===== src/rtl/timer_counter.sv =====
// timer_counter: memory-mapped 32-bit down-counting timer, one-shot or auto-reload, level IRQ.
// Define TC_PRESCALE_EN to add the 8-bit PRESCALE register at offset 3.
module timer_counter (
    input  logic        clk,
    input  logic        reset,
    input  logic [29:0] Addr,
    input  logic        WE,
    input  logic [31:0] Din,
    output logic [31:0] Dout,
    output logic        IRQ,
    output logic [1:0]  dbgState
);
    localparam logic [1:0] IDLE = 2'd0;
    localparam logic [1:0] LOAD = 2'd1;
    localparam logic [1:0] CNT  = 2'd2;
    localparam logic [1:0] INT  = 2'd3;

    logic [1:0]  state;
    logic [3:0]  ctrl;
    logic [31:0] preset;
    logic [31:0] count;
    logic        irqFlag;
    logic        wrCtrl;
    logic        wrPreset;
    logic        tick;
    logic        enterInt;
    logic        autoReload;
    logic        unusedAddr;

    // Only the byte-offset bits select a register; the bridge has already decoded the slot.
    assign unusedAddr = ^Addr[29:2];
    assign wrCtrl     = WE && (Addr[1:0] == 2'd0);
    assign wrPreset   = WE && (Addr[1:0] == 2'd1);
    assign autoReload = (ctrl[2:1] == 2'd1);

`ifdef TC_PRESCALE_EN
    logic [7:0] prescale;
    logic [7:0] preCnt;

    // >= keeps the divider from running away if PRESCALE is lowered mid-count.
    assign tick = (preCnt >= prescale);

    always_ff @(posedge clk or negedge reset) begin
        if (!reset) begin
            prescale <= '0;
            preCnt   <= '0;
        end else begin
            if (WE && (Addr[1:0] == 2'd3)) prescale <= Din[7:0];
            if (wrCtrl || (state == LOAD)) preCnt <= '0;
            else if ((state == CNT) && ctrl[0]) preCnt <= tick ? 8'd0 : preCnt + 8'd1;
        end
    end
`else
    assign tick = 1'b1;
`endif

    assign enterInt = (state == CNT) && ctrl[0] && tick && (count == 32'd0) && !wrCtrl;

    // A CTRL write takes precedence over whatever the FSM would have done this edge.
    always_ff @(posedge clk or negedge reset) begin
        if (!reset) begin
            state  <= IDLE;
            ctrl   <= '0;
            preset <= '0;
            count  <= '0;
        end else begin
            if (wrPreset) preset <= Din;
            if (wrCtrl) begin
                ctrl  <= Din[3:0];
                state <= IDLE;
            end else begin
                case (state)
                    IDLE: if (ctrl[0]) state <= LOAD;
                    LOAD: begin
                        count <= preset;
                        state <= CNT;
                    end
                    CNT: begin
                        if (!ctrl[0]) state <= IDLE;
                        else if (tick) begin
                            if (count == 32'd0) state <= INT;
                            else count <= count - 32'd1;
                        end
                    end
                    INT: begin
                        if (autoReload) state <= LOAD;
                        else begin
                            ctrl[0] <= 1'b0;
                            state   <= IDLE;
                        end
                    end
                    default: state <= IDLE;
                endcase
            end
        end
    end

    always_ff @(posedge clk or negedge reset) begin
        if (!reset) irqFlag <= 1'b0;
        else if (wrCtrl) irqFlag <= 1'b0;
        else if (enterInt) irqFlag <= 1'b1;
        else if ((state == INT) && autoReload) irqFlag <= 1'b0;
        else if (wrPreset) irqFlag <= 1'b0;
    end

    assign IRQ      = irqFlag & ctrl[3];
    assign dbgState = state;

    always_comb begin
        Dout = '0;
        case (Addr[1:0])
            2'd0: Dout = {28'd0, ctrl};
            2'd1: Dout = preset;
            2'd2: Dout = count;
            default: begin
`ifdef TC_PRESCALE_EN
                Dout = {24'd0, prescale};
`else
                Dout = '0;
`endif
            end
        endcase
    end
endmodule


===== config.mk =====
export PLATFORM = ihp-sg13g2
export DESIGN_NAME = timer_counter
export DESIGN_NICKNAME = d
export VERILOG_FILES = /design/src/rtl/timer_counter.sv
export SDC_FILE = /design/constraint.sdc
export NUM_CORES = 1
export LEC_CHECK = 0
export BUFFER_PORTS_ARGS = -buffer_cell sg13g2_buf_4
export CAP_MARGIN = 10
export CORE_ASPECT_RATIO = 1.1
export CORE_MARGIN = 17
export CORE_UTILIZATION = 30
export CTS_CLUSTER_DIAMETER = 40
export DETAILED_ROUTE_END_ITERATION = 6
export PLACE_DENSITY_LB_ADDON = 0.25
export SYNTH_ARGS = -nofsm -noshare
export SYNTH_HDL_FRONTEND = slang
export SYNTH_SLANG_ARGS = --single-unit
export TNS_END_PERCENT = 10

===== constraint.sdc =====
create_clock -name clk -period 1.9 [get_ports clk]
set_input_delay 0.095 -clock clk [delete_from_list [all_inputs] [get_ports clk]]
set_output_delay 0.095 -clock clk [all_outputs]
set_load 0.01 [all_outputs]

==> flow_summary_export.csv, run 1 <==
group,metric,value,unit
finish,drive_above_1_share,15.6,%
global_route,grt_pass1_vias,4040,
floorplanning,fp.dieH,199,um
routing,vias,3868,
worst_setup_path,cp_top_family,"simple AND/OR/NAND/NOR gates",
worst_setup_path,reg2reg_depth,6,
routing,drc,0,
finish,fin_util,40.6,%
worst_setup_path,cp_slowest_cell,"and3_1",
routing,firstDrtPassIters,4,
status,violations,"max-fanout violations",
worst_setup_path,slowest_delay,0.27,ns
finish,diodes,0,
clock_network,cts_tree,"done",
worst_setup_path,r2r-end,"count[6]$_DFFE_PN0P_",
routing,wl_metal3,7760,um
logic_synthesis,netlist.area_leader.share,46.8,%
job,maxCapViolCount,0,
routing,ant_nets,0,
timing,min_period_over_period,82.3,%
logic_synthesis,synth.top_cells.by_area,"dfrbpq_1 47%, mux2_1 8.5%, o21ai_1 7.6%, a22oi_1 6.3%, buf_1 3.3%",
finish,fin_area,9870,sq um
logic_synthesis,syn_avg_cell_area,15.8,sq um
place,place_area,8540,sq um
worst_setup_path,cp-endpoint,"count[6]$_DFFE_PN0P_",
worst_setup_path,cp-start-kind,"register",
timing,fmax,640,MHz
clock_network,cts.clk_slew.worst_paths,0.03,ns
global_route,grt.total_usage,6.54,%
worst_setup_path,r2r_slack,0.34,ns
timing,finClkSkew,0.00961,ns
logic_synthesis,netlist_area,7430,sq um
power,power-per-cell-area,656,nW/um^2
place,io_buffers,71,
logic_synthesis,ys_ff_latch,71,
timing,fin_hold_ws,0.0687,ns
finish,fin_nets,673,
power,vdd_drop_max,0.00916,V
worst_setup_path,cp.required,2.07,ns
worst_setup_path,path_cells,"nor4_1 > and3_1 > nand4_1 > nand2_2 > buf_1 > o21ai_1",
clock_network,numCtsBuffers,17,
clock_network,clock-sinks,71,
floorplanning,nWellTaps,0,
logic_synthesis,yosysUniqueCellTypes,29,
worst_setup_path,critPathKind,"reg2reg",
place,place.gp.congestion,0.509,
worst_setup_path,path_depth,6,
finish,syn_to_final_growth,32.9,%
timing,tightestPinTransition,0.393,ns
logic_synthesis,ys_seq_area_share,46.8,%
timing,fin_setup_tns,0,ns
timing,drv_fanout,1,
worst_setup_path,setup.worst_path.end_class,"register",
routing,drtIter0Drc,236,
clock_network,cts_resized,0,
global_route,grt_pass1_wl,27400,um
routing,wire_per_inst,27.9,um
floorplanning,die_w,184,um
logic_synthesis,synth_cells,471,
timing,relSlewSlack,84.3,%
place,place_inst,556,
floorplanning,start_util,30.5,%
global_route,grt_max_degree,17,
routing,drt_wl_total,17100,um
finish,final_cell_mix,"71 x dfrbpq_1, 71 x buf_4, 62 x o21ai_1",
clock_network,clk_path_buf_depth,2,
clock_network,cts_max_level,4,
worst_setup_path,arrival,1.73,ns
logic_synthesis,synth_area_leader_cell,"dfrbpq_1",
worst_setup_path,setup.worst_path.start,"count[6]$_DFFE_PN0P_",
timing,rsz0062_at_grt,"no",
finish,num-fill-cells,1522,
clock_network,clkLatencyLatePin,0.30,ns
worst_setup_path,crit_buf_inv,1,
global_route,grt-ovfl-total,0,
finish,fin_cells,615,
logic_synthesis,ys.warnings.count,1,
place,hpwl,13300,um
global_route,antenna_found_initial,0,
worst_setup_path,worstPathMaxFanout,8,
logic_synthesis,syn_nets,536,
floorplanning,core-area,24300,sq um
timing,layout_min_cycle_time,1.56,ns
worst_hold_path,hp-class,"in2reg",
timing,setup_viol,0,
timing,maxSlewViolCount,0,
clock_network,cts_root_buf,"buf_8",
timing,final_hold_viol_count,0,
routing,metal4WireLength,272,um
status,status,"complete, but fails checks",
floorplanning,die_area,36600,sq um
floorplanning,ioPinCount,100,
routing,wl_metal2,9110,um
power,power.leakage,974,nW
routing,vias_per_cell,6.29,
floorplanning,rows,43,
worst_setup_path,worstReg2RegStart,"count[6]$_DFFE_PN0P_",
routing by layer:
metal | part of all wire (%) | vias up | global-route usage, %
Metal5 | 0 | - | 0
Metal4 | 1.6 | 0 | 0.0489
Metal3 | 45 | 59 | 10.7
Metal2 | 53 | 1788 | 15.9
Metal1 | - | 2021 | -
synthesized netlist by cell type (all sizes together):
| cell type | n |
|---|---|
| a21oi | 25 |
| a21o | 10 |
| a22oi | 43 |
| a221oi | 6 |
| nand4 | 8 |
| nand3 | 9 |
| or3 | 2 |
| inv | 43 |
| buf | 42 |
| nor4 | 11 |
| nand2b | 11 |
| and3 | 3 |
| nor2 | 21 |
| and4 | 7 |
| mux2 | 35 |
| nor3 | 12 |
| or4 | 1 |
| nor2b | 9 |
| o21ai | 62 |
| nand3b | 4 |
| and2 | 11 |
| or2 | 2 |
| dfrbpq | 71 |
| nand2 | 23 |
area by class of cell:
cell class                      count  area (sq um)  share of cell area (%)
Clock inverter                      9          49.0                   0.496
Inverter                           43           234                    2.37
Multi-Input combinational cell    315          3380                    34.2
Clock buffer                       17           749                    7.59
Sequential cell                    71          3480                    35.2
Timing Repair Buffer              160          1980                    20.1
per-stage QoR:
stage | power [mW] | worst slack [ns]
after global placement | 4.61 | 0.356
final | 6.48 | 0.337
after detailed placement | 4.65 | 0.352
after global routing | 6.82 | 0.230
after floorplan | 4.05 | 0.457
after CTS | 6.52 | 0.339
sequential cells by signal, indices dropped and copies added (netlist names):
name      cells
ctrl          4
irqFlag       1
count        32
preset       32
dbgState      2
logic make-up after synthesis:
kind of cell           after synthesis  share of synthesized area [%]
multiplexers                        35                           8.55
flip-flops                          71                           46.8
AO/OA/AOI/OAI                      146                           19.8
AND/OR/NAND/NOR                    134                           17.1
buffers and inverters               85                           7.72
report_power, final:
group	internal (mW)	switching (mW)	total [mW]
clock network	1.27	0.526	1.80
logic	0.747	0.896	1.64
registers	2.67	0.360	3.03
total	4.69	1.78	6.48
worst min-delay path by stage:
| stage | endpoint | start | depth (start not counted) | slack, ns |
|---|---|---|---|---|
| 2_1_floorplan | count[0]$_DFFE_PN0P_ | reset | 0 | 0.19 |
| 3_3_place_gp | ctrl[0]$_DFFE_PN0P_ | Din[0] | 3 | 0.27 |
| 3_5_place_dp | ctrl[0]$_DFFE_PN0P_ | Din[0] | 3 | 0.27 |
| 4_1_cts | irqFlag$_DFFE_PN0P_ | Addr[0] | 3 | 0.06 |
| 5_1_grt | irqFlag$_DFFE_PN0P_ | Addr[0] | 3 | 0.07 |
| 6_report | irqFlag$_DFFE_PN0P_ | Addr[0] | 3 | 0.07 |
timing repair:
item | CTS | global route
hold buffers | 33 | 0
setup buffers | 0 | 0
endpoints found under the hold margin | 37 | 0
worst register-to-register path, delay by kind of cell (launching register included):
kind                   cells  stage delay, ns
and+or+nand+nor            4            0.88
DFF                        1            0.23
AOI/OAI and AO/OA          1            0.10
buffers and inverters      1            0.23
Power figures use the tool's default switching activity.
==> inputs of run 2 (changes only) <==
Clock period 1.9 ns to 1.6 ns, I/O delays scaled along.
==> flow_summary_export.csv, run 2 (synthesis results as in run 1) <==
group,metric,value,unit
status,status,"complete, but fails checks",
status,violations,"max-fanout violations",
worst_setup_path,path_cells,"or4_1 > nor4_2 > buf_1 > and4_1 > a221oi_1 > a21oi_1",
worst_setup_path,worstReg2RegStart,"count[3]$_DFFE_PN0P_",
global_route,grt_max_degree,17,
routing,vias_per_cell,6.26,
place,place_inst,574,
floorplanning,start_util,30.5,%
timing,relSlewSlack,84.9,%
timing,finClkSkew,0.00909,ns
clock_network,clk_path_buf_depth,2,
worst_setup_path,cp_slowest_cell,"and4_1",
routing,firstDrtPassIters,4,
floorplanning,nWellTaps,0,
clock_network,cts.clk_slew.worst_paths,0.03,ns
floorplanning,ioPinCount,100,
worst_setup_path,setup.worst_path.end_class,"register",
timing,drv_fanout,1,
clock_network,cts_setup_buffers,0,
finish,final_cell_mix,"72 x buf_4, 71 x dfrbpq_1, 64 x buf_1",
clock_network,cts_tree,"done",
worst_setup_path,r2r-end,"count[27]$_DFFE_PN0P_",
worst_hold_path,hold_start,"Addr[0]",
floorplanning,core-area,24300,sq um
clock_network,clkLatencyLatePin,0.29,ns
power,power.internal,5.64,mW
worst_setup_path,r2r_slack,0.11,ns
routing,ant_nets,0,
power,netSwitchingPower,2.15,mW
power,power_frac_seq,45.8,%
global_route,grt.total_usage,6.70,%
timing,fin_setup_tns,0,ns
timing,rsz0062_at_grt,"no",
power,power.leakage,966,nW
worst_setup_path,cp-start-kind,"register",
finish,syn_to_final_growth,35.0,%
clock_network,cts_root_buf,"buf_8",
worst_setup_path,setup.worst_path.start,"count[3]$_DFFE_PN0P_",
floorplanning,rows,43,
global_route,grt_pass1_vias,4242,
finish,reg.largest.list,"count (32), preset (32), ctrl (4)",
timing,tightestPinTransition,0.380,ns
finish,diodes,0,
finish,fin_cells,633,
worst_setup_path,critPathKind,"reg2reg",
finish,fin_util,41.2,%
floorplanning,fp.dieH,199,um
worst_hold_path,hp-class,"in2reg",
power,pwr-share-clk,27.3,%
routing,wire_per_inst,27.6,um
job,maxCapViolCount,0,
global_route,grt-ovfl-total,0,
timing,fmax,671,MHz
worst_setup_path,cp.required,1.76,ns
power,power-per-cell-area,777,nW/um^2
power,power_frac_comb,26.9,%
global_route,antenna_found_initial,0,
global_route,grt_pass1_wl,28100,um
worst_setup_path,reg2reg_depth,6,
place,hpwl,13400,um
routing,drtIter0Drc,201,
floorplanning,die_area,36600,sq um
timing,min_period_over_period,93.2,%
timing,final_hold_viol_count,0,
routing,drt_wl_total,17500,um
clock_network,numCtsBuffers,17,
timing,maxSlewViolCount,0,
finish,drive_above_1_share,16.1,%
worst_setup_path,slowest_delay,0.28,ns
power,vdd_drop_max,0.0154,V
worst_setup_path,worstPathMaxFanout,6,
worst_hold_path,holdPathEnd,"irqFlag$_DFFE_PN0P_",
timing,layout_min_cycle_time,1.49,ns
routing,vias,3961,
timing,setup_viol,0,
routing,drc,0,
floorplanning,die_w,184,um
place,io_buffers,71,
power,swShare,27.7,%
clock_network,clock-sinks,71,
worst_setup_path,arrival,1.65,ns
finish,layout_commonest_cell,"buf_4",
place,place.gp.congestion,0.506,
finish,fin_nets,691,
worst_hold_path,hold_depth,3,
clock_network,cts_max_level,4,
==> run 2: per-stage QoR <==
step	area [sq um]	power (mW)	setup WS, ns	hold WS [ns]
floorplan	7430	4.81	0.157	0.176
global placement	8680	5.58	0.145	0.256
detailed placement	8680	5.62	0.0859	0.256
CTS	10000	7.85	0.0655	0.0409
global route	10000	8.25	0.000886	0.0493
finish	10000	7.79	0.109	0.0574
==> run 2: what timing repair did <==
item                       in CTS  in global routing
hold buffers                   33                  0
hold endpoints to repair       39                  0
setup endpoints to repair       0                 14
resized for setup               0                  1
==> run 2: worst max-delay path by stage <==
stage / end / slack (ns)
after floorplan: count[29]$_DFFE_PN0P_ / 0.16
after global placement: count[0]$_DFFE_PN0P_ / 0.15
after detailed placement: count[4]$_DFFE_PN0P_ / 0.09
after CTS: count[0]$_DFFE_PN0P_ / 0.07
after global routing: count[29]$_DFFE_PN0P_ / 0.0009
final: count[27]$_DFFE_PN0P_ / 0.11
==> run 2: per-layer routing <==
metal	global-route usage, %	routed length, um	vias to the layer above
Metal1	-	-	2063
Metal3	11.0	7970	94
Metal2	16.2	8680	1801
Metal5	0	40	-
Metal4	0.159	787	3
==> run 2: power groups by stage <==
stage | clock, mW | sequential, mW | combinational (mW)
3_5_place_dp | 0 | 3.59 | 2.03
5_1_grt | 2.25 | 3.64 | 2.35
6_report | 2.13 | 3.57 | 2.09
3_3_place_gp | 0 | 3.57 | 2.00
4_1_cts | 2.18 | 3.57 | 2.10
2_1_floorplan | 0 | 3.41 | 1.39
==> run 2: area by class of cell <==
cell class / instances / area (sq um)
Inverter: 43 / 234
Fill cell: 1515 / 14300
Sequential cell: 71 / 3480
Multi-Input combinational cell: 315 / 3390
Timing Repair Buffer: 178 / 2130
Clock inverter: 9 / 49.0
Clock buffer: 17 / 749
==> run 2: worst max-delay path: cells and delay by family (launching register included) <==
family / cells / cell delay, ns
AND/OR/NAND/NOR: 3 / 0.76
flip-flops: 1 / 0.21
AO/OA/AOI/OAI: 2 / 0.21
buffers and inverters: 1 / 0.19
==> inputs of run 3 (changes only) <==
Settings changed: GPL_TIMING_DRIVEN set to 0.
==> flow_summary_export.csv, run 3 (synthesis results as in run 1) <==
group,metric,value,unit
timing,layout_min_cycle_time,1.58,ns
worst_hold_path,hp-class,"in2reg",
floorplanning,start_util,30.5,%
worst_setup_path,worstPathMaxFanout,6,
worst_setup_path,path_cells,"nor4_1 > and3_1 > buf_8 > buf_1 > buf_1 > and4_1 > buf_1 > a21oi_1 > a21o_1",
worst_setup_path,crit_top_cell,"buf_1",
worst_setup_path,cp.required,1.78,ns
finish,reg.largest.list,"count (32), preset (32), ctrl (4)",
timing,fin_hold_ws,0.0568,ns
global_route,metal3_usage,12.2,%
timing,finClkSkew,0.00931,ns
finish,final_cell_mix,"79 x buf_1, 79 x buf_4, 71 x dfrbpq_1",
clock_network,clk_path_buf_depth,2,
timing,fmax,634,MHz
power,power.leakage,940,nW
routing,firstDrtPassIters,5,
clock_network,cts_tree,"done",
global_route,grt_max_degree,17,
clock_network,clock-sinks,71,
power,vdd_drop_max,0.0102,V
finish,diodes,0,
floorplanning,die_w,184,um
worst_setup_path,slowest_delay,0.28,ns
routing,ant_nets,0,
timing,setup_viol,0,
clock_network,cts.clk_slew.worst_paths,0.03,ns
global_route,grt_pass1_wl,30400,um
timing,rsz0062_at_grt,"yes",
status,violations,"max-fanout violations",
worst_setup_path,cp-start-kind,"register",
finish,drive_above_1_share,18.9,%
finish,syn_to_final_growth,40.2,%
worst_setup_path,cp_slowest_cell,"nor4_1",
clock_network,numCtsBuffers,17,
global_route,grt_pass1_vias,4301,
finish,num-fill-cells,1524,
finish,fin_cells,665,
routing,vias,4278,
worst_setup_path,critPathKind,"reg2reg",
timing,drv_fanout,1,
finish,fin_util,42.8,%
timing,final_hold_viol_count,0,
timing,min_period_over_period,98.6,%
clock_network,cts_max_level,4,
routing,drtIter0Drc,277,
floorplanning,fp.dieH,199,um
global_route,grt-ovfl-total,0,
floorplanning,ioPinCount,100,
floorplanning,rows,43,
global_route,grt.total_usage,7.45,%
place,place_ws,-0.464,ns
timing,fin_setup_tns,0,ns
place,io_buffers,70,
timing,setup_ws,0.0220,ns
worst_setup_path,arrival,1.76,ns
floorplanning,nWellTaps,0,
global_route,gr-usage-metal2,18.1,%
floorplanning,core-area,24300,sq um
worst_setup_path,setup.worst_path.end_class,"register",
status,status,"complete, but fails checks",
clock_network,clkLatencyLatePin,0.30,ns
global_route,metal4_usage,0.0978,%
timing,maxSlewViolCount,0,
floorplanning,die_area,36600,sq um
place,place_inst,581,
finish,fin_nets,723,
global_route,grt-busiest-layer,"Metal2",
clock_network,cts_root_buf,"buf_8",
routing,vias_per_cell,6.43,
routing,drt_wl_total,20100,um
global_route,antenna_found_initial,0,
routing,drc,0,
timing,tightestPinTransition,0.372,ns
power,power-per-cell-area,776,nW/um^2
routing,wire_per_inst,30.2,um
job,maxCapViolCount,0,
place,hpwl,15100,um
timing,relSlewSlack,85.2,%
place,place.gp.congestion,0.509,
-- run 3: cell types whose count changed in the layout (fill, tap and decap cells not counted), sizes merged --
cell | previous run | this run
buf | 162 | 195
dlygate4sd3 | 33 | 32
-- run 3: what timing repair did --
action / CTS / global route
hold endpoints to repair: 36 / 0
hold buffers: 32 / 0
cloned: 0 / 0
pin swaps: 5 / 6
endpoints found under the setup margin: 34 / 46
resized for setup: 19 / 18
setup buffers: 17 / 13
-- run 3: metal layers --
layer,vias up,routed length [um]
Metal4,9,1030
Metal5,-,58
Metal1,2122,-
Metal3,171,8940
Metal2,1976,10000
-- run 3: area by class of cell --
| cell class | count | area [sq um] | share of cell area (%) |
|---|---|---|---|
| Buffer | 39 | 337 | 3.24 |
| Clock buffer | 17 | 749 | 7.19 |
| Clock inverter | 9 | 49.0 | 0.470 |
| Inverter | 43 | 234 | 2.25 |
| Multi-Input combinational cell | 315 | 3420 | 32.9 |
| Sequential cell | 71 | 3480 | 33.4 |
| Timing Repair Buffer | 171 | 2140 | 20.6 |
-- run 3: where the power goes --
part           switching [mW]  internal (mW)
registers               0.356           3.17
logic                    1.33           1.09
clock network           0.630           1.51
-- run 3: critical path: cells and delay by family (launching register included) --
family	cells	cell delay, ns
buf+inv	4	0.38
compound gates	2	0.19
flops	1	0.23
simple gates	3	0.65
-- run 3: final timing paths --
kind,start,end,slack (ns),cells after the start
min in group asynchronous,reset,preset[19]$_DFFE_PN0P_,0.13,2
min reg2reg,irqFlag$_DFFE_PN0P_,irqFlag$_DFFE_PN0P_,0.30,2
max,count[6]$_DFFE_PN0P_,count[24]$_DFFE_PN0P_,0.02,9
max reg2reg,count[6]$_DFFE_PN0P_,count[24]$_DFFE_PN0P_,0.02,9
min,Addr[0],irqFlag$_DFFE_PN0P_,0.06,3
max in group asynchronous,reset,preset[6]$_DFFE_PN0P_,0.88,4
-- run 3: stage by stage --
step | total power, mW | instance area [sq um]
6_report | 8.08 | 10400
5_1_grt | 8.49 | 10400
4_1_cts | 8.05 | 10300
3_5_place_dp | 5.74 | 8740
3_3_place_gp | 5.59 | 8450
2_1_floorplan | 4.81 | 7430
